## config.mk

```make
export PLATFORM = ihp-sg13g2
export DESIGN_NAME = cache_controller_flat
export DESIGN_NICKNAME = d
export VERILOG_FILES = /design/src/rtl/cache_controller_if.sv /design/src/rtl/cache_controller.sv /design/src/flat_wrapper.sv
export SDC_FILE = /design/constraint.sdc
export NUM_CORES = 1
export LEC_CHECK = 0
export BUFFER_PORTS_ARGS = -buffer_cell sg13g2_buf_2
export CAP_MARGIN = 15
export CORE_MARGIN = 20
export CORE_UTILIZATION = 46
export DETAILED_ROUTE_END_ITERATION = 10
export GPL_ROUTABILITY_DRIVEN = 0
export HOLD_SLACK_MARGIN = 0.12
export PLACE_DENSITY_LB_ADDON = 0.05
export SLEW_MARGIN = 20
export SYNTH_ARGS = -nofsm -noshare
export SYNTH_HDL_FRONTEND = slang
export SYNTH_SLANG_ARGS = --single-unit
```

## constraint.sdc

```tcl
create_clock -name clk -period 1.32 [get_ports clk]
set_input_delay 0.066 -clock clk [delete_from_list [all_inputs] [get_ports clk]]
set_output_delay 0.066 -clock clk [all_outputs]
set_load 0.005 [all_outputs]
```

## src/rtl/cache_controller_if.sv

```systemverilog
// Bundle for the cache controller: CPU load/store request, cache array
// control and word-wide main-memory bus. master = controller side.
interface cache_controller_if #(
  parameter int DATA_W   = 32,
  parameter int LINE_W   = 128,
  parameter int TAG_W    = 3,
  parameter int INDEX_W  = 5,
  parameter int OFFSET_W = 2
);
  localparam int ADDR_W = TAG_W + INDEX_W + OFFSET_W;

  logic                req_valid;
  logic                req_we;
  logic [ADDR_W-1:0]   req_addr;
  logic [DATA_W-1:0]   req_wdata;
  logic                req_ready;
  logic [DATA_W-1:0]   req_rdata;

  logic                c_hit;
  logic [DATA_W-1:0]   c_rdata;
  logic [TAG_W-1:0]    c_tag;
  logic [INDEX_W-1:0]  c_index;
  logic [OFFSET_W-1:0] c_offset;
  logic                c_re;
  logic                c_refill;
  logic                c_update;
  logic [LINE_W-1:0]   c_line;
  logic [DATA_W-1:0]   c_wdata;

  logic                mem_req;
  logic                mem_we;
  logic [ADDR_W-1:0]   mem_addr;
  logic [DATA_W-1:0]   mem_wdata;
  logic                mem_ack;
  logic [DATA_W-1:0]   mem_rdata;

  modport master (
    input  req_valid, req_we, req_addr, req_wdata,
    output req_ready, req_rdata,
    input  c_hit, c_rdata,
    output c_tag, c_index, c_offset, c_re,
    output c_refill, c_update, c_line, c_wdata,
    output mem_req, mem_we, mem_addr, mem_wdata,
    input  mem_ack, mem_rdata
  );

  modport slave (
    output req_valid, req_we, req_addr, req_wdata,
    input  req_ready, req_rdata,
    output c_hit, c_rdata,
    input  c_tag, c_index, c_offset, c_re,
    input  c_refill, c_update, c_line, c_wdata,
    input  mem_req, mem_we, mem_addr, mem_wdata,
    output mem_ack, mem_rdata
  );
endinterface

```

## src/rtl/cache_controller.sv

```systemverilog
// Direct-mapped write-through cache sequencer (IDLE/WRITE/FETCH/FILL).
// Optional hit/miss counters enabled by defining CACHE_PERF_CNT_EN.
module cache_controller #(
  parameter int DATA_W   = 32,
  parameter int LINE_W   = 128,
  parameter int TAG_W    = 3,
  parameter int INDEX_W  = 5,
  parameter int OFFSET_W = 2
`ifdef CACHE_PERF_CNT_EN
  ,
  parameter int CNT_W    = 16
`endif
) (
  input  logic clk,
  input  logic reset_n,
  cache_controller_if.master bus
`ifdef CACHE_PERF_CNT_EN
  ,
  output logic [CNT_W-1:0] hit_cnt,
  output logic [CNT_W-1:0] miss_cnt
`endif
);
  localparam int ADDR_W = TAG_W + INDEX_W + OFFSET_W;

  typedef enum logic [1:0] {
    S_IDLE,
    S_WRITE,
    S_FETCH,
    S_FILL
  } state_t;

  state_t              r_state;
  logic [OFFSET_W-1:0] r_beat;
  logic [LINE_W-1:0]   r_line;

  logic w_idle;
  logic w_wr;
  logic w_fetch;
  logic w_load;
  logic w_hit_done;
  logic w_miss;

  logic [TAG_W-1:0]   w_tag;
  logic [INDEX_W-1:0] w_index;

  assign w_idle  = (r_state == S_IDLE);
  assign w_wr    = (r_state == S_WRITE);
  assign w_fetch = (r_state == S_FETCH);
  assign w_load  = bus.req_valid & ~bus.req_we;

  assign w_hit_done = w_idle & w_load & bus.c_hit;
  assign w_miss     = w_idle & w_load & ~bus.c_hit;

  assign w_tag   = bus.req_addr[ADDR_W-1 -: TAG_W];
  assign w_index = bus.req_addr[OFFSET_W +: INDEX_W];

  always_ff @(posedge clk or negedge reset_n) begin
    if (!reset_n) begin
      r_state <= S_IDLE;
      r_beat  <= '0;
      r_line  <= '0;
    end else begin
      unique case (r_state)
        S_IDLE: begin
          if (bus.req_valid && bus.req_we) begin
            r_state <= S_WRITE;
          end else if (w_miss) begin
            r_state <= S_FETCH;
            r_beat  <= '0;
          end
        end
        S_WRITE: begin
          if (bus.mem_ack) r_state <= S_IDLE;
        end
        S_FETCH: begin
          if (bus.mem_ack) begin
            r_line[int'(r_beat)*DATA_W +: DATA_W]
              <= bus.mem_rdata;
            r_beat <= r_beat + 1'b1;
            if (r_beat == '1) r_state <= S_FILL;
          end
        end
        S_FILL: r_state <= S_IDLE;
        default: r_state <= S_IDLE;
      endcase
    end
  end

  // Loads complete combinationally on a hit; stores on the memory ack.
  assign bus.req_ready = w_hit_done | (w_wr & bus.mem_ack);
  assign bus.req_rdata = w_hit_done ? bus.c_rdata : '0;

  assign bus.c_tag    = w_tag;
  assign bus.c_index  = w_index;
  assign bus.c_offset = bus.req_addr[OFFSET_W-1:0];
  assign bus.c_re     = w_idle & w_load;
  assign bus.c_refill = (r_state == S_FILL);
  assign bus.c_update = w_wr & bus.mem_ack & bus.c_hit;
  assign bus.c_line   = r_line;
  assign bus.c_wdata  = bus.req_wdata;

  assign bus.mem_req   = w_wr | w_fetch;
  assign bus.mem_we    = w_wr;
  assign bus.mem_wdata = w_wr ? bus.req_wdata : '0;
  assign bus.mem_addr  =
    w_wr    ? bus.req_addr :
    w_fetch ? {w_tag, w_index, r_beat} :
              '0;

`ifdef CACHE_PERF_CNT_EN
  logic [CNT_W-1:0] r_hit_cnt;
  logic [CNT_W-1:0] r_miss_cnt;

  always_ff @(posedge clk or negedge reset_n) begin
    if (!reset_n) begin
      r_hit_cnt  <= '0;
      r_miss_cnt <= '0;
    end else begin
      if (w_hit_done && (r_hit_cnt != '1))
        r_hit_cnt <= r_hit_cnt + 1'b1;
      if (w_miss && (r_miss_cnt != '1))
        r_miss_cnt <= r_miss_cnt + 1'b1;
    end
  end

  assign hit_cnt  = r_hit_cnt;
  assign miss_cnt = r_miss_cnt;
`endif
endmodule
```

## src/flat_wrapper.sv

```systemverilog
// flat-port wrapper written by rule: the top's interface ports become plain ports
module cache_controller_flat 
#(
  parameter int DATA_W   = 32,
  parameter int LINE_W   = 128,
  parameter int TAG_W    = 3,
  parameter int INDEX_W  = 5,
  parameter int OFFSET_W = 2

)
  (clk, reset_n, bus_req_valid, bus_req_we, bus_req_addr, bus_req_wdata, bus_req_ready, bus_req_rdata, bus_c_hit, bus_c_rdata, bus_c_tag, bus_c_index, bus_c_offset, bus_c_re, bus_c_refill, bus_c_update, bus_c_line, bus_c_wdata, bus_mem_req, bus_mem_we, bus_mem_addr, bus_mem_wdata, bus_mem_ack, bus_mem_rdata);
  cache_controller_if #(.DATA_W(DATA_W), .LINE_W(LINE_W), .TAG_W(TAG_W), .INDEX_W(INDEX_W), .OFFSET_W(OFFSET_W)) bus_i ();
  input  logic clk;
  input  logic reset_n;
  input wire logic [$bits(bus_i.req_valid)-1:0] bus_req_valid;
  input wire logic [$bits(bus_i.req_we)-1:0] bus_req_we;
  input wire logic [$bits(bus_i.req_addr)-1:0] bus_req_addr;
  input wire logic [$bits(bus_i.req_wdata)-1:0] bus_req_wdata;
  output wire logic [$bits(bus_i.req_ready)-1:0] bus_req_ready;
  output wire logic [$bits(bus_i.req_rdata)-1:0] bus_req_rdata;
  input wire logic [$bits(bus_i.c_hit)-1:0] bus_c_hit;
  input wire logic [$bits(bus_i.c_rdata)-1:0] bus_c_rdata;
  output wire logic [$bits(bus_i.c_tag)-1:0] bus_c_tag;
  output wire logic [$bits(bus_i.c_index)-1:0] bus_c_index;
  output wire logic [$bits(bus_i.c_offset)-1:0] bus_c_offset;
  output wire logic [$bits(bus_i.c_re)-1:0] bus_c_re;
  output wire logic [$bits(bus_i.c_refill)-1:0] bus_c_refill;
  output wire logic [$bits(bus_i.c_update)-1:0] bus_c_update;
  output wire logic [$bits(bus_i.c_line)-1:0] bus_c_line;
  output wire logic [$bits(bus_i.c_wdata)-1:0] bus_c_wdata;
  output wire logic [$bits(bus_i.mem_req)-1:0] bus_mem_req;
  output wire logic [$bits(bus_i.mem_we)-1:0] bus_mem_we;
  output wire logic [$bits(bus_i.mem_addr)-1:0] bus_mem_addr;
  output wire logic [$bits(bus_i.mem_wdata)-1:0] bus_mem_wdata;
  input wire logic [$bits(bus_i.mem_ack)-1:0] bus_mem_ack;
  input wire logic [$bits(bus_i.mem_rdata)-1:0] bus_mem_rdata;
  assign bus_i.req_valid = bus_req_valid;
  assign bus_i.req_we = bus_req_we;
  assign bus_i.req_addr = bus_req_addr;
  assign bus_i.req_wdata = bus_req_wdata;
  assign bus_req_ready = bus_i.req_ready;
  assign bus_req_rdata = bus_i.req_rdata;
  assign bus_i.c_hit = bus_c_hit;
  assign bus_i.c_rdata = bus_c_rdata;
  assign bus_c_tag = bus_i.c_tag;
  assign bus_c_index = bus_i.c_index;
  assign bus_c_offset = bus_i.c_offset;
  assign bus_c_re = bus_i.c_re;
  assign bus_c_refill = bus_i.c_refill;
  assign bus_c_update = bus_i.c_update;
  assign bus_c_line = bus_i.c_line;
  assign bus_c_wdata = bus_i.c_wdata;
  assign bus_mem_req = bus_i.mem_req;
  assign bus_mem_we = bus_i.mem_we;
  assign bus_mem_addr = bus_i.mem_addr;
  assign bus_mem_wdata = bus_i.mem_wdata;
  assign bus_i.mem_ack = bus_mem_ack;
  assign bus_i.mem_rdata = bus_mem_rdata;
  cache_controller #(.DATA_W(DATA_W), .LINE_W(LINE_W), .TAG_W(TAG_W), .INDEX_W(INDEX_W), .OFFSET_W(OFFSET_W)) u_core (.clk(clk), .reset_n(reset_n), .bus(bus_i));
endmodule
```

### Yosys cells after proc, flatten, opt, wreduce, memory -nomap -nowiden

Index checks and enable logic that the tools add are counted.

| storage, ports and cells | value |
|---|---|
| register bits | 132 |
| latch bits | 0 |
| memory bits (writable) | 0 |
| memory bits (read-only) | 0 |
| input bits | 112 |
| memories | 0 |

| cells by class | value |
|---|---|
| add/subtract/negate cells | 2 |
| multipliers | 0 |
| divide/modulo/power cells | 0 |
| $lt $le $gt $ge | 0 |
| eq/ne operators | 10 |
| shift operators | 2 |
| multiplexer cells | 15 |
| bitwise operators | 10 |
| reduce and logical (&&, ||, !) cells | 6 |

Operators with widths:

| operator | count |
|---|---|
| bitwise mux 128 bit | 1 |
| variable shift 32 x 33 -> 128 bit (first input constant) | 1 |
| variable part select 32 x 33 -> 128 bit | 1 |
| 2-to-1 mux 32 bit | 2 |
| negator 7 -> 33 bit | 1 |
| 2-to-1 mux 10 bit | 2 |
| 2-to-1 mux 2 bit | 8 |
| inequality test 2 bit (second input constant) | 5 |
| one-hot mux 2 bit (4 select lines) | 1 |
| AND reduction 4 bit | 2 |
| AND 1 bit | 6 |
| == test 2 bit (second input constant) | 3 |
| one-hot mux 2 bit (2 select lines) | 1 |
| inequality test 3 bit (second input constant) | 1 |
| adder 2 x 1 -> 2 bit (second input constant) | 1 |
| == test 2 x 1 -> 1 bit (second input constant) | 1 |
| zero test 2 bit | 1 |
| NOT 1 bit | 2 |
| OR 1 bit | 2 |
| AND reduction 2 bit | 1 |
| nonzero test 2 bit | 1 |
| logical AND 1 bit | 1 |

### Depth between registers and ports, before layout

Gate-level depths: netlist of the first run.

| logic depth | value |
|---|---|
| depth after elaboration | 7 |
| mapped depth | 6 |
| depth with buffers taken out | 3 |

### Least setup slack after synthesis of the first run

OpenSTA, ideal clock, no wires.

| timing | value |
|---|---|
| path type | reg-to-reg |
| from | register u_core.r_state[1] |
| to | register u_core.r_line[100] (netlist: u_core.bus.c_line[100]) |
| setup time | 122 ps |
| arrival | 937 ps |
| data required time | 1198 ps |
| slack | 261 ps |
| cell stages (with the launch flop) | 7 |
| clock period less this slack | 1059 ps |
| cell sequence | dfrbpq_1 buf_16 nor2b_2 and4_1 buf_8 buf_16 mux2_1 |

| between the ends | value |
|---|---|
| cells in the longest elaborated chain, start to end | 2 |

Ends and longest elaborated chain:

| what | line | source |
|---|---|---|
| start, declared | cache_controller.sv:32 | `state_t r_state;` |
| start signal, assigned | cache_controller.sv:59 | `r_state <= S_IDLE;` |
| start signal, assigned | cache_controller.sv:66 | `r_state <= S_WRITE;` |
| start signal, assigned | cache_controller.sv:68 | `r_state <= S_FETCH;` |
| == test 2 bit | cache_controller.sv:63 | `unique case (r_state)` |
| AND reduction 2 bit (no source line) | n/a |  |
| end signal, assigned | cache_controller.sv:61 | `r_line <= '0;` |
| end, declared | cache_controller.sv:34 | `logic [LINE_W-1:0] r_line;` |

Every way passes these cells.
A chain may end at the register's enable or synchronous reset.

### Final worst setup path of the first run

| timing | value |
|---|---|
| from | register u_core.r_state[0] |
| to | output port bus_mem_wdata[16] |

| between the ends | value |
|---|---|
| cells in the longest elaborated chain, start to end | 2 |

Ends and longest elaborated chain:

| what | line | source |
|---|---|---|
| == test 2 x 1 -> 1 bit | cache_controller.sv:47 | `assign w_wr = (r_state == S_WRITE);` |
| 2-to-1 mux 32 bit | cache_controller.sv:104 | `assign bus.mem_wdata = w_wr ? bus.req_wdata : '0;` |
| end, declared | flat_wrapper.sv:34 | `output wire logic [$bits(bus_i.mem_wdata)-1:0] bus_mem_wdata;` |

Every way passes these cells.

==> qor.log, run 1 <==
[status] outcome finished with violations
[status] failing checks fanout limit
[timing] Min Clock Period, post-route 1.30 ns
[synth] synthesized flop and latch total 132
[grt] Metal2 usage 26.8%
[routing] number of nets with antenna violations after routing 0
[worst_hold_path] cell depth of the worst min-delay path 2
[synth] Yosys Warn Count 1
[grt] Metal3 track demand over resource 16.8%
[floorplan] Die Y 194 µm
[cells_and_area] highest-count cells in the layout ignoring fill and taps 379 x sg13g2_buf_2, 130 x sg13g2_dfrbpq_1, 125 x sg13g2_mux2_1
[clock_tree] clock tree root driver cell sg13g2_buf_8
[timing] Finish-stage setup viols 0
[synth] share of synthesized area occupied by flip-flops and latches 59.6%
[critical_path] crit start category register
[timing] pins over their fanout limit 1
[clock_tree] CTS buffer count 49
[clock_tree] number of clock sinks seen by CTS 132
[pwr] areal power density over the cells 1150 mW/mm²
[floorplan] tap cells 0
[timing] final setup TNS 0 ns
[worst_hold_path] end of the worst hold path bus_c_wdata[13]
[cells_and_area] share of the core filled with cells in the final layout 71.7%
[worst_hold_path] hold path startpoint bus_req_wdata[13]
[cells_and_area] layout overhead on the synthesized area 49.2%
[grt] global-route track usage on Metal4 0%
[critical_path] CP required 1.25 ns
[critical_path] data arrival time of the critical path 1.23 ns
[floorplan] IO Pins 362
[routing] average wire per standard cell 34.5 µm
[pwr] portion of total power attributed to sequential cells 47.7%
[synth] count of mapped cells out of synthesis 440
[cells_and_area] Final Cell Area 0.0162 mm²
[routing] Post-Route WL 30.9 mm
[cells_and_area] Non-Filler Instances 898
[placement] DP Worst Slack 0.107 ns
[pwr] internal power consumption 14.7 mW
[cells_and_area] Fillers 950
[run] maxcap violations 0
[synth] Post-Synthesis Mean Instance Area 24.7 µm²
[timing] normalized max-slew margin 90.6%
[cells_and_area] most frequent standard cell in the layout excluding fill and tap cells sg13g2_buf_2
[critical_path] element type at the critical path end primary output
[pwr] overall power 18.6 mW
[clock_tree] number of levels in the clock H-tree 5
[timing] RSZ-0062 raised after global routing yes
[timing] Min Hold Slack 0.257 ns
[routing] starting DRC count in detailed routing 170
[critical_path] worst r2r dst u_core.bus.c_line[61]
[grt] GRT Total Usage 10.6%
[routing] amount of wire on Metal4 after detailed routing 189 µm
[timing] Hold Fails Final Rpt 0
[placement] Port Buffer Count 361
[synth] syn_nets 552
[grt] antenna violations before repair 0
[floorplan] core footprint 0.0226 mm²
[placement] half-perimeter wire length of the detailed placement result 24.9 mm
[floorplan] Die Area 0.0375 mm²
[timing] max-slew violations 0
[floorplan] initial standard-cell utilization of the core 48.1%
[clock_tree] clock tree buffer depth 3
[pwr] Clk pwr share 27.1%
[routing] Residual DRC 0
[clock_tree] clock slew seen by the registers of the worst setup and hold paths 0.03 ns
[clock_tree] clock tree from TritonCTS done
[cells_and_area] Post-layout nets 1008
[timing] fin worst setup slack 0.0225 ns
[critical_path] category of the critical setup timing path register to primary output
[timing] ratio of final minimum period to clock period 98.3%
[critical_path] Reg2Reg Setup Slack 0.05 ns
[critical_path] top fanout value on the critical path 8
[grt] maximum number of pins on one net before global-route repair 17
[critical_path] launch instance of the worst register-to-register path u_core.r_state[0]
[placement] number of cells in the design after placement 796
[pwr] switching share of total power 21.2%
[routing] length of routed Metal3 wiring 13.8 mm
[timing] timing-limited maximum frequency 0.771 GHz
[cells_and_area] Antenna Cells 0
[placement] area after detailed placement 0.0137 mm²
[clock_tree] Clk Latency, worst-skew pair 0.36 ns
[routing] length of routed wiring on Metal2 16.9 mm
[critical_path] Worst Reg-to-Reg Cells 6
[synth] mapped cell area 0.0108 mm²
[pwr] IR drop worst, VDD 11.3 mV
[grt] layer with the highest usage Metal2
[timing] Slew @ Worst Pin 0.235 ns
[cells_and_area] proportion of layout cells with a drive suffix above 1 51.4%
[synth] Synth cell types 27
[worst_hold_path] Hold/Removal Path Class input port to primary output
[pwr] part of the power in combinational logic 25.3%
[routing] post-detailed-route via-to-cell ratio 5.32
[grt] vias in the first global route 5191
[pwr] power dissipated by switching net loads 3.95 mW
[floorplan] number of placement rows 39
[routing] iteration count of the initial detailed-routing pass 4
[routing] overall via count from detail_route 4777
[grt] global-route wire length before repair 43.3 mm
[grt] final global-route overflow total 0
[floorplan] Die Width 194 µm
[pwr] Leakage 572 nW
[timing] final worst clock skew 0.00658 ns
final cells by class:
cell class                 count  area [µm²]  share of cell area [%]
clock inverter                 4        21.8                   0.135
sequential                   132        6470                    40.0
clock buffer                  49        1500                    9.29
inverter                       4        21.8                   0.135
multi-input combinational    233        3350                    20.7
timing repair buffer         476        4820                    29.8
critical path: stages (launching register included):
cell             delay (ns)
sg13g2_dfrbpq_2        0.21
sg13g2_buf_8           0.08
sg13g2_nor2b_2         0.15
sg13g2_buf_8           0.11
sg13g2_buf_16          0.07
sg13g2_buf_16          0.06
sg13g2_and2_1          0.09
sg13g2_buf_2           0.09
metal layers:
metal / vias to the layer above / part of all wire (%)
Metal5: - / 0
Metal4: 0 / 0.61
Metal1: 2462 / -
Metal3: 38 / 45
Metal2: 2277 / 55
worst max-delay path by stage:
stage                            startpoint                endpoint  slack, ns
after detailed placement  u_core.r_state[0]   u_core.bus.c_line[61]       0.11
after global placement    u_core.r_state[1]   u_core.bus.c_line[84]       0.14
after global routing      u_core.r_state[0]       bus_mem_wdata[16]      -0.05
final                     u_core.r_state[0]       bus_mem_wdata[16]       0.02
after floorplan           u_core.r_state[1]  u_core.bus.c_line[100]       0.26
after CTS                 u_core.r_state[0]         bus_mem_addr[7]      0.003
synth_stat cells:
cell type,count,area [µm²]
sg13g2_dfrbpq_1,132,6470
sg13g2_mux2_1,125,2270
sg13g2_and2_1,74,671
sg13g2_buf_1,43,312
sg13g2_buf_8,11,259
sg13g2_buf_16,8,363
sg13g2_buf_2,7,63.5
sg13g2_a22oi_1,4,43.4
sg13g2_inv_1,4,21.8
sg13g2_nor2b_1,4,36.3
sg13g2_mux2_2,3,59.9
sg13g2_nand2b_1,3,27.2
sg13g2_o21ai_1,3,27.2
sg13g2_and4_1,2,29.0
sg13g2_buf_4,2,29.0
sg13g2_nand3b_1,2,25.4
sg13g2_nor3_1,2,18.1
sg13g2_or2_1,2,18.1
sg13g2_a21o_1,1,12.7
sg13g2_a21oi_1,1,9.07
sg13g2_and3_1,1,12.7
sg13g2_nand2_1,1,7.26
sg13g2_nand2b_2,1,14.5
sg13g2_nand3_1,1,9.07
sg13g2_nor2_1,1,7.26
sg13g2_nor2b_2,1,12.7
sg13g2_nor4_2,1,21.8
cells by family after synthesis:
family | synth area share (%)
AOI/OAI and AO/OA | 0.852
and+or+nand+nor | 8.40
DFF | 59.6
buffers and inverters | 9.67
muxes | 21.5
registers in the layout, summed over array words and instances, names as in the netlist:
name               flops
u_core.bus.c_line    128
u_core.r_beat          2
u_core.r_state         2
power groups by stage:
| stage | Combinational [mW] | Clock [mW] | Sequential (mW) |
|---|---|---|---|
| after floorplan | 2.12 | 0 | 8.69 |
| after global placement | 4.37 | 0 | 8.89 |
| after detailed placement | 4.43 | 0 | 8.91 |
| after CTS | 4.62 | 5.07 | 8.91 |
| after global routing | 5.10 | 5.30 | 9.05 |
| final | 4.71 | 5.05 | 8.89 |
what timing repair did:
action                                  4_1_cts  5_1_grt
setup buffers                                 4        7
resized for setup                            17       22
endpoints found under the setup margin       70       77
endpoints found under the hold margin       138        0
hold buffers                                 39        0
pin swaps                                     1       25
Note: power is estimated with default switching activity, not from simulation.
==> run 2, diff against run 1 <==
PLACE_DENSITY = 0.82   (was unset)
PLACE_DENSITY_LB_ADDON = unset   (was 0.05)
==> run 2 against run 1 <==
Net effect: the flow finishes with violations (fanout limit, setup timing); sequential power grew 1%; critical path depth grew 1; core utilization grew 0.42 points; register-to-register slack lost 0.03 ns; fmax shrank 2.8%; first-iteration DRC count grew 68%; via count grew 13%; global-route usage grew 1.8 points; clock skew shrank 0.00060 ns; clock power grew 0.8%; critical path type is now input port to primary output.
==> qor.log, run 2 (same netlist as run 1, synthesis figures left out) <==
[status] outcome finished with violations
[status] failing checks fanout limit, setup timing
[timing] RSZ-0062 raised after global routing yes
[critical_path] category of the critical setup timing path input port to primary output
[clock_tree] clock tree buffer depth 3
[timing] Slew @ Worst Pin 0.249 ns
[grt] vias in the first global route 5405
[cells_and_area] share of the core filled with cells in the final layout 72.1%
[worst_hold_path] hold path startpoint bus_req_wdata[27]
[floorplan] Die Area 0.0375 mm²
[timing] normalized max-slew margin 90.1%
[routing] overall via count from detail_route 5382
[clock_tree] CTS buffer count 49
[cells_and_area] proportion of layout cells with a drive suffix above 1 50.8%
[critical_path] Worst Reg-to-Reg Cells 7
[routing] starting DRC count in detailed routing 286
[critical_path] most numerous cell on the critical path sg13g2_buf_2
[routing] number of nets with antenna violations after routing 0
[routing] average wire per standard cell 40.5 µm
[cells_and_area] layout overhead on the synthesized area 50.1%
[critical_path] crit path cell chain dlygate4sd3_1, nand2b_2, nor4_2, buf_2, buf_8, buf_2, and2_1, buf_2
[run] maxcap violations 0
[cells_and_area] Largest register FFs 128
[floorplan] Die Y 194 µm
[critical_path] cell with the largest stage delay on the worst path sg13g2_dlygate4sd3_1
[critical_path] Reg2Reg Setup Slack 0.02 ns
[critical_path] delay contributed by the slowest stage of the critical path 0.40 ns
[routing] iteration count of the initial detailed-routing pass 4
[floorplan] tap cells 0
[timing] max-slew violations 0
[clock_tree] clock tree root driver cell sg13g2_buf_8
[routing] post-detailed-route via-to-cell ratio 5.95
[grt] GRT Total Usage 12.4%
[worst_hold_path] Hold/Removal Path Class input port to primary output
[timing] ratio of final minimum period to clock period 101%
[clock_tree] Clk Latency, worst-skew pair 0.36 ns
[clock_tree] number of levels in the clock H-tree 5
[critical_path] data arrival time of the critical path 1.27 ns
[placement] half-perimeter wire length of the detailed placement result 26.7 mm
[worst_hold_path] cell depth of the worst min-delay path 2
[clock_tree] clock tree from TritonCTS done
[timing] final worst clock skew 0.00597 ns
[critical_path] top fanout value on the critical path 7
[critical_path] crit start category input port
[floorplan] initial standard-cell utilization of the core 48.1%
[timing] Min Clock Period, post-route 1.33 ns
[critical_path] worst r2r dst u_core.bus.c_line[120]
[timing] fin worst setup slack -0.0147 ns
[worst_hold_path] end of the worst hold path bus_c_wdata[27]
[routing] Post-Route WL 36.6 mm
[timing] Finish-stage setup viols 5
[clock_tree] number of clock sinks seen by CTS 132
[floorplan] IO Pins 362
[pwr] IR drop worst, VDD 14.0 mV
[grt] final global-route overflow total 0
[pwr] areal power density over the cells 1170 mW/mm²
[timing] timing-limited maximum frequency 0.749 GHz
[floorplan] number of placement rows 39
[pwr] Leakage 585 nW
[placement] DP Worst Slack 0.0953 ns
[cells_and_area] highest-count cells in the layout ignoring fill and taps 376 x sg13g2_buf_2, 130 x sg13g2_dfrbpq_1, 125 x sg13g2_mux2_1
[critical_path] element type at the critical path end primary output
[cells_and_area] Post-layout nets 1014
[critical_path] CP required 1.25 ns
[timing] Hold Fails Final Rpt 0
[placement] Port Buffer Count 361
[grt] global-route wire length before repair 49.4 mm
[floorplan] Die Width 194 µm
[critical_path] launch instance of the worst register-to-register path u_core.r_state[0]
[routing] Residual DRC 0
[grt] antenna violations before repair 0
[grt] maximum number of pins on one net before global-route repair 17
[timing] pins over their fanout limit 1
[cells_and_area] most frequent standard cell in the layout excluding fill and tap cells sg13g2_buf_2
[cells_and_area] Antenna Cells 0
[cells_and_area] Fillers 849
[floorplan] core footprint 0.0226 mm²
[timing] final setup TNS -0.0455 ns
## run 2: through the flow
stage / area, µm² / power [mW] / cells / hold WS, ns
floorplan: 10800 / 10.8 / 440 / 0.163
global placement: 13600 / 13.2 / 791 / 0.259
detailed placement: 13700 / 13.4 / 792 / 0.260
CTS: 15900 / 18.7 / 888 / 0.259
global route: 16300 / 19.8 / 904 / 0.267
finish: 16300 / 19.1 / 904 / 0.262
## run 2: what timing repair did
| action | in CTS | in global routing |
|---|---|---|
| setup buffers | 4 | 18 |
| pin swaps | 1 | 15 |
| endpoints found under the setup margin | 70 | 70 |
| resized for setup | 17 | 27 |
| hold buffers | 39 | 0 |
| hold endpoints to repair | 138 | 0 |
## run 2: critical path, delay by kind of cell
kind | cells | cell delay [ns]
buffers and inverters | 5 | 0.81
AND/OR/NAND/NOR | 3 | 0.39
## run 2: layout make-up
| type | instances | area [µm²] | share of cell area [%] |
|---|---|---|---|
| flip-flops and latches | 132 | 6470 | 39.8 |
| repair buffers | 482 | 4910 | 30.2 |
| multi-input cells | 233 | 3350 | 20.6 |
| clock buffers | 49 | 1500 | 9.24 |
| clock inverters | 4 | 21.8 | 0.134 |
| inverters | 4 | 21.8 | 0.134 |
## run 2: power by group
group | total, mW | switching, mW | internal, mW
Clock | 5.09 | 1.49 | 3.59
Sequential | 9.00 | 0.838 | 8.17
Combinational | 4.99 | 2.00 | 2.99
## run 2: worst max path at each step
| stage | from | to | slack (ns) | cells after the start |
|---|---|---|---|---|
| final | bus_req_we | bus_req_rdata[19] | -0.01 | 8 |
| after global routing | u_core.r_state[0] | bus_mem_wdata[6] | -0.07 | 6 |
| after CTS | u_core.r_state[0] | bus_req_rdata[9] | 0.00006 | 7 |
| after detailed placement | u_core.r_state[1] | u_core.bus.c_line[121] | 0.1 | 5 |
| after global placement | u_core.r_state[1] | u_core.bus.c_line[113] | 0.14 | 5 |
| after floorplan | u_core.r_state[1] | u_core.bus.c_line[100] | 0.26 | 6 |
## run 2: layer usage
layer   up-vias  GRT usage, %  share of wire (%)  routed length [µm]
Metal5        -             0              0.033                  12
Metal4        6         0.732                4.8                1760
Metal3      216          17.2                 38               14100
Metal2     2679          33.6                 57               20800
Metal1     2481             -                  -                   -
==> run 3, diff against run 2 <==
CORE_MARGIN = 25   (was 20)
==> run 3 against run 2 <==
Net effect: the flow still finishes with violations (fanout limit, setup timing); global-route usage shrank 1.2 points; flip-flop and latch count is the same; first-iteration DRC count shrank 20%; final cell count shrank 0.88%; worst setup slack lost 0.020 ns; fmax shrank 1.5%; final area shrank 0.59%; non-clock buffer count shrank 8; combinational power shrank 2%; clock skew grew 0.016 ns.
==> qor.log, run 3 (same netlist as run 1, synthesis figures left out) <==
[run] maxcap violations 0
[cells_and_area] Antenna Cells 0
[critical_path] CP required 1.25 ns
[clock_tree] number of clock sinks seen by CTS 132
[pwr] IR drop worst, VDD 9.21 mV
[clock_tree] number of levels in the clock H-tree 5
[clock_tree] clock tree from TritonCTS done
[critical_path] element type at the critical path end primary output
[critical_path] cell with the largest stage delay on the worst path sg13g2_nor4_2
[critical_path] data arrival time of the critical path 1.29 ns
[cells_and_area] Final Cell Area 0.0162 mm²
[timing] Slew @ Worst Pin 0.263 ns
[critical_path] top fanout value on the critical path 8
[critical_path] category of the critical setup timing path register to primary output
[floorplan] tap cells 0
[routing] iteration count of the initial detailed-routing pass 4
[timing] Hold Fails Final Rpt 0
[worst_hold_path] end of the worst hold path bus_c_wdata[16]
[worst_hold_path] hold path startpoint bus_req_wdata[16]
[clock_tree] clock tree buffer depth 3
[grt] maximum number of pins on one net before global-route repair 17
[cells_and_area] most frequent standard cell in the layout excluding fill and tap cells sg13g2_buf_2
[cells_and_area] layout overhead on the synthesized area 49.2%
[routing] post-detailed-route via-to-cell ratio 5.69
[worst_hold_path] Hold/Removal Path Class input port to primary output
[cells_and_area] Post-layout nets 1006
[routing] Post-Route WL 35.8 mm
[clock_tree] clock slew seen by the registers of the worst setup and hold paths 0.02 ns
[cells_and_area] Largest register FFs 128
[timing] pins over their fanout limit 1
[critical_path] launch instance of the worst register-to-register path u_core.r_state[1]
[critical_path] most numerous cell on the critical path sg13g2_buf_16
[timing] ratio of final minimum period to clock period 103%
[floorplan] number of placement rows 40
[floorplan] Die Area 0.0414 mm²
[routing] Residual DRC 0
[grt] global-route wire length before repair 49.8 mm
[routing] average wire per standard cell 40.0 µm
[timing] Min Clock Period, post-route 1.36 ns
[floorplan] initial standard-cell utilization of the core 47.0%
[cells_and_area] share of the core filled with cells in the final layout 70.1%
[routing] overall via count from detail_route 5100
[grt] final global-route overflow total 0
[floorplan] core footprint 0.0231 mm²
[routing] starting DRC count in detailed routing 228
[floorplan] Die Y 204 µm
[timing] timing-limited maximum frequency 0.738 GHz
[pwr] Leakage 615 nW
[worst_hold_path] cell depth of the worst min-delay path 2
[placement] Port Buffer Count 361
[clock_tree] Clk Latency, worst-skew pair 0.38 ns
[placement] half-perimeter wire length of the detailed placement result 28.3 mm
[critical_path] crit path cell chain nor4_2, buf_8, buf_16, buf_16, buf_16, and2_1, buf_2
[status] failing checks fanout limit, setup timing
[critical_path] Worst Reg-to-Reg Cells 6
[routing] number of nets with antenna violations after routing 0
[pwr] areal power density over the cells 1170 mW/mm²
[clock_tree] clock tree root driver cell sg13g2_buf_8
[timing] normalized max-slew margin 89.5%
[critical_path] worst r2r dst u_core.bus.c_line[40]
[timing] fin worst setup slack -0.0352 ns
[critical_path] crit start category register
[floorplan] Die Width 204 µm
[placement] area after detailed placement 0.0137 mm²
[grt] GRT Total Usage 11.2%
[grt] vias in the first global route 5502
[clock_tree] CTS buffer count 49
[timing] Finish-stage setup viols 14
[timing] final worst clock skew 0.0216 ns
[cells_and_area] highest-count cells in the layout ignoring fill and taps 372 x sg13g2_buf_2, 130 x sg13g2_dfrbpq_1, 125 x sg13g2_mux2_1
[cells_and_area] proportion of layout cells with a drive suffix above 1 50.4%
[timing] max-slew violations 0
[status] outcome finished with violations
[critical_path] Reg2Reg Setup Slack 0.07 ns
[timing] RSZ-0062 raised after global routing yes
[floorplan] IO Pins 362
[critical_path] delay contributed by the slowest stage of the critical path 0.22 ns
[grt] antenna violations before repair 0
==> run 3: worst max-delay path: cells and delay by family (launching register included) <==
kind	cells	cell delay, ns
buffers and inverters	5	0.42
flip-flops	1	0.21
AND/OR/NAND/NOR	2	0.30
==> run 3: power breakdown <==
part	total (mW)	switching [mW]	internal [mW]
logic	4.88	1.94	2.94
clock network	5.06	1.47	3.60
registers	8.96	0.797	8.17
==> run 3: cell type report <==
| cell class | count | area [µm²] |
|---|---|---|
| fill | 924 | 6900 |
| sequential | 132 | 6470 |
| timing repair buffer | 474 | 4820 |
| multi-input combinational | 233 | 3340 |
| clock buffer | 49 | 1500 |
| clock inverter | 4 | 21.8 |
| inverter | 4 | 21.8 |
==> run 3: routing by layer <==
metal	wire [µm]	GRT usage [%]	vias to the layer above
Metal1	-	-	2472
Metal2	20000	28.6	2494
Metal3	14400	16.3	124
Metal4	1280	1.04	10
Metal5	168	0.192	-
==> run 3: how the worst max path moves through the flow <==
stage	from	end	depth (start not counted)
after floorplan	u_core.r_state[1]	u_core.bus.c_line[100]	6
after global placement	u_core.r_state[1]	u_core.bus.c_line[116]	5
after detailed placement	u_core.r_state[1]	u_core.bus.c_line[116]	5
after CTS	u_core.r_state[1]	bus_req_rdata[27]	7
after global routing	u_core.r_state[0]	bus_req_rdata[1]	7
final	u_core.r_state[0]	bus_req_rdata[5]	7
==> run 3: what timing repair did <==
action                                  4_1_cts  5_1_grt
resized for setup                            11       18
endpoints found under the setup margin       66       60
hold buffers                                 39        0
hold endpoints to repair                    146        0
pin swaps                                     6       12
setup buffers                                 6        7
gates cloned                                  0        0
==> run 3: metrics by stage <==
step                hold slack, ns  setup slack (ns)  power [mW]  std cells  TNS [ns]
finish                       0.261           -0.0352        18.9        896    -0.251
global route                 0.244           -0.0641        19.6        896     -1.00
CTS                          0.258           -0.0275        18.7        889    -0.216
detailed placement           0.262            0.0825        13.5        791         0
global placement             0.260             0.129        13.3        791         0
floorplan                    0.163             0.261        10.8        440         0
